<file path="config.mk">
export PLATFORM = asap7
export DESIGN_NAME = bnn_feature_loader
export DESIGN_NICKNAME = d
export VERILOG_FILES = /design/src/rtl/bnn_feature_loader.sv
export SDC_FILE = /design/constraint.sdc
export NUM_CORES = 1
export LEC_CHECK = 0
export BUFFER_PORTS_ARGS = -buffer_cell BUFx2_ASAP7_75t_R
export CORE_ASPECT_RATIO = 0.8
export CORE_MARGIN = 0.5
export CORE_UTILIZATION = 35
export CORNER = BC
export CTS_BUF_LIST = BUFx4_ASAP7_75t_R
export CTS_CLUSTER_DIAMETER = 20
export DETAILED_ROUTE_END_ITERATION = 7
export HOLD_SLACK_MARGIN = 6.0
export PLACE_DENSITY_LB_ADDON = 0.3
export SYNTH_ARGS = -nofsm -noshare
export SYNTH_HDL_FRONTEND = slang
export SYNTH_SLANG_ARGS = --single-unit
</file>
<file path="constraint.sdc">
# times in ps, capacitances in fF
create_clock -name clk -period 430 [get_ports clk]
set_clock_uncertainty 5 [all_clocks]
set_input_delay 86 -clock clk [delete_from_list [all_inputs] [get_ports clk]]
set_output_delay 86 -clock clk [all_outputs]
set_load 0.5 [all_outputs]
</file>
<file path="src/rtl/bnn_feature_loader.sv">
// Streaming front-end for the combinational BNN classifier: packs features beat by beat,
// holds the vector for a settle window, then returns the captured class over a handshake.
module bnn_feature_loader #(
  parameter int FEAT_CNT      = 128,
  parameter int FEAT_BITS     = 4,
  parameter int CLASS_CNT     = 6,
  parameter int SETTLE_CYCLES = 2
) (
  input  logic                              clk,
  input  logic                              rst,
  input  logic                              in_valid,
  output logic                              in_ready,
  input  logic [FEAT_BITS-1:0]              in_data,
  input  logic                              in_last,
  output logic [FEAT_CNT*FEAT_BITS-1:0]     features,
  input  logic [$clog2(CLASS_CNT)-1:0]      prediction,
  output logic                              out_valid,
  input  logic                              out_ready,
  output logic [$clog2(CLASS_CNT)-1:0]      out_class,
  output logic                              frame_err
);

  localparam int CW = $clog2(FEAT_CNT);
  localparam int SW = (SETTLE_CYCLES > 1) ? $clog2(SETTLE_CYCLES) : 1;
  localparam int FW = FEAT_CNT * FEAT_BITS;

  localparam logic [1:0] ST_LOAD   = 2'd0;
  localparam logic [1:0] ST_SETTLE = 2'd1;
  localparam logic [1:0] ST_OUT    = 2'd2;

  logic [1:0]    state;
  logic [CW-1:0] beat_cnt;
  logic [SW-1:0] settle_cnt;
  logic          beat;
  logic          last_slot;

  assign in_ready  = (state == ST_LOAD) && !rst;
  assign beat      = in_valid && in_ready;
  assign last_slot = (beat_cnt == CW'(FEAT_CNT - 1));

  // A frame is good only when in_last and the final slot coincide; either alone is a framing error.
  always_ff @(posedge clk) begin
    if (rst) begin
      state      <= ST_LOAD;
      beat_cnt   <= '0;
      settle_cnt <= '0;
      features   <= '0;
      out_class  <= '0;
      out_valid  <= 1'b0;
      frame_err  <= 1'b0;
    end else begin
      frame_err <= 1'b0;
      case (state)
        ST_LOAD: begin
          if (beat) begin
            features <= {in_data, features[FW-1:FEAT_BITS]};
            if (last_slot && in_last) begin
              beat_cnt   <= '0;
              settle_cnt <= '0;
              state      <= ST_SETTLE;
            end else if (last_slot || in_last) begin
              beat_cnt  <= '0;
              frame_err <= 1'b1;
            end else begin
              beat_cnt <= beat_cnt + CW'(1);
            end
          end
        end
        ST_SETTLE: begin
          if (settle_cnt == SW'(SETTLE_CYCLES - 1)) begin
            out_class <= prediction;
            out_valid <= 1'b1;
            state     <= ST_OUT;
          end else begin
            settle_cnt <= settle_cnt + SW'(1);
          end
        end
        ST_OUT: begin
          if (out_ready) begin
            out_valid <= 1'b0;
            state     <= ST_LOAD;
          end
        end
        default: state <= ST_LOAD;
      endcase
    end
  end

endmodule

</file>
==> results by group <==
Setup path
  • Critical path startpoint: state[0]
  • R2R setup slack: 120 ps
  • Critical path class: reg2reg
  • Crit start category: flop
  • Setup crit end kind: flop
  • Reg2Reg Depth: 5
  • Worst setup endpoint: features[51]
  • Worst EP arrival: 375 ps
  • Worst R2R Start: state[0]
  • Reg2reg end: features[51]
  • CP required: 495 ps
  • Crit path max fanout: 84

Finish
  • Area growth, synth to finish: 16.48%
  • Fraction of layout cells with a size suffix above 1: 0.4407
  • Antenna Cells: 0
  • Multi-input gate area: 109.9 sq um
  • Non-filler cells, final: 3091
  • Fillcell total: 4273
  • Reg area: 153.7 sq um
  • Nets@finish: 2810
  • Final design utilization: 0.4099

Logic synthesis
  • Syn_nets: 2315
  • Top FF cell, synth: DFFHQNx1
  • Post-synth top area cell: DFFHQNx1
  • Ranking of synthesized cells by area: DFFHQNx1 51%, OA211x2 20%, NAND2x1 15%
  • Synth cell count leaders: 527 x DFFHQNx1, 525 x INVx1, 515 x OA211x2
  • Synthesis Warnings: 1
  • Fraction of the yosys area taken by sequential cells: 0.5087
  • Area share of the largest cell type after synthesis: 0.5087
  • Syn Area/Cell: 0.1312 sq um
  • Post-Syn Instances: 2303
  • Top-count cell post-synth: DFFHQNx1
  • Cell Area, Synth: 302.1 sq um
  • Synth cell types: 26
  • Ys async rst share: 0
  • Post-synthesis register bit count: 527

Floorplan
  • I/O pin total: 530
  • Die Wd: 33.85 um
  • Die footprint: 923.2 sq um
  • Initial core utilization: 0.3519
  • Num rows: 97
  • Die Y: 27.28 um
  • Core Area: 858.5 sq um

Pwr
  • Net Switching: 1025 uW
  • Clk network pwr share: 0.341
  • Int Pwr: 2976 uW
  • Sw Ratio: 0.2561
  • Lkg Pwr: 0.2183 uW
  • Worst VDD drop: 4140 uV
  • P per Cell Area: 11370 mW/mm^2
  • Gate power share: 0.140
  • Sequential Power Share: 0.519

Hold path
  • Hold Crit Class: in2reg

Clock network
  • Postcts setup bufs: 0
  • TritonCTS buffer count: 89
  • H-tree depth: 3
  • CTS tree: built
  • Post-CTS sizing: 0
  • CTS Root Cell: BUFx4
  • Clock transition at the registers of the reported paths: 14 ps
  • CTS Buffer Depth: 3
  • Cts-stage hold buffer count: 0
  • Clock insertion delay at the later pin of the skew report: 82 ps
  • CTS Sinks: 527

Routing
  • Drt pass-1 iters: 4
  • Drt first-iter violations: 526
  • WL per Instance: 2.179 um
  • Post-route ant nets: 0
  • Final WL: 6.736 mm
  • Vias per cell: 6.831
  • Residual DRC: 0
  • Vias: 21116

Place
  • GPL Wtd Cong: 0.5700
  • DP Wirelength: 4.773 mm
  • Port bufs: 529
  • Placed cell count: 2949

STA
  • TNS Setup: 0 ps
  • Final setup viols: 0
  • Slew Limit Headroom: 0.4728
  • Highest Clock Rate: 3222 MHz
  • Worst-Margin Slew: 168.7 ps
  • Period minus WS final: 310.3 ps
  • Final Hold Vio Count: 0
  • RSZ-0062 raised after global routing: false
  • Fin. max-slew vios: 0
  • Final Cycle Share: 0.7217

Global route
  • Largest net degree at the start of global routing: 103
  • First-pass GRT wire length: 10.31 mm
  • All-Layer GR Usage: 0.08532
  • Grt ovf: 0
  • Vias in the first global route: 19706

Status
  • Status: finished, final reports clean

Flow run
  • Max_cap viols: 0
## cell families after synthesis
logic type      count (synthesis)  synth area share
buf+inv                       701            0.1277
simple gates                  541            0.1569
compound gates                532            0.2056
flops                         527            0.5087
xor+xnor                        2          0.001062
## worst min-delay path by stage
stage	startpoint	end	slack, ps	cells after the start
finish	prediction[1]	out_class[1]	20	2
global route	prediction[1]	out_class[1]	9	2
CTS	rst	settle_cnt	6	2
detailed placement	beat_cnt[6]	beat_cnt[6]	35	1
global placement	beat_cnt[6]	beat_cnt[6]	35	1
floorplan	beat_cnt[6]	beat_cnt[6]	33	1
## per-stage QoR
stage | worst slack (ps) | hold slack (ps) | area (sq um) | total power, uW
2_1_floorplan | 154.8 | 33.24 | 302.1 | 2521
3_3_place_gp | 111.1 | 35.29 | 338.1 | 2687
3_5_place_dp | 112.2 | 34.91 | 338.1 | 2690
4_1_cts | 153.7 | 6.381 | 351.8 | 4029
5_1_grt | 130.0 | 9.313 | 351.9 | 4129
6_report | 119.7 | 20.33 | 351.9 | 4001
## area by class of cell
type,count,area share
timing repair buffer,579,0.1265
clock inverter,18,0.003315
inverter,526,0.06551
multi-input combinational,1075,0.3122
sequential,527,0.4367
tap,243,0.02014
clock buffer,123,0.03567
## flip-flops by register name, indices dropped and copies added, names as in the netlist
name / cells
settle_cnt: 1
beat_cnt: 7
frame_err: 1
state: 2
features: 512
out_valid: 1
out_class: 3
## power groups by stage
stage	logic [uW]	clock network (uW)	registers [uW]
2_1_floorplan	398	0	2120
3_3_place_gp	556	0	2130
3_5_place_dp	560	0	2130
4_1_cts	564	1390	2080
5_1_grt	592	1460	2080
6_report	561	1360	2080
## cells in the final DEF, fill, tap and decap left out, types with 6 or more instances in the layout
| cell | synthesis | routed |
|---|---|---|
| BUFx6f | 1 | 21 |
| BUFx4 | 0 | 123 |
| INVx1 | 525 | 524 |
| OA21x2 | 6 | 6 |
| BUFx2 | 83 | 530 |
| BUFx3 | 58 | 27 |
| NAND2x1 | 514 | 514 |
| OA211x2 | 515 | 515 |
| INVx2 | 1 | 15 |
| DFFHQNx1 | 527 | 527 |
## worst max-delay path, stage by stage (launching register included)
cell and delay, ps:
DFFHQNx1 52, INVx1 20, OR4x2 74, BUFx6f 44, NAND2x1 25, OA211x2 23
## routing by layer
metal / routed length, um / GRT usage / share of wire
M7: 0 / 0 / 0
M6: 0 / 0 / 0
M5: 397 / 0.03045 / 0.059
M4: 675 / 0.03852 / 0.10
M3: 2964 / 0.1568 / 0.44
M2: 2698 / 0.1957 / 0.40
(Power assumes the default switching activity.)
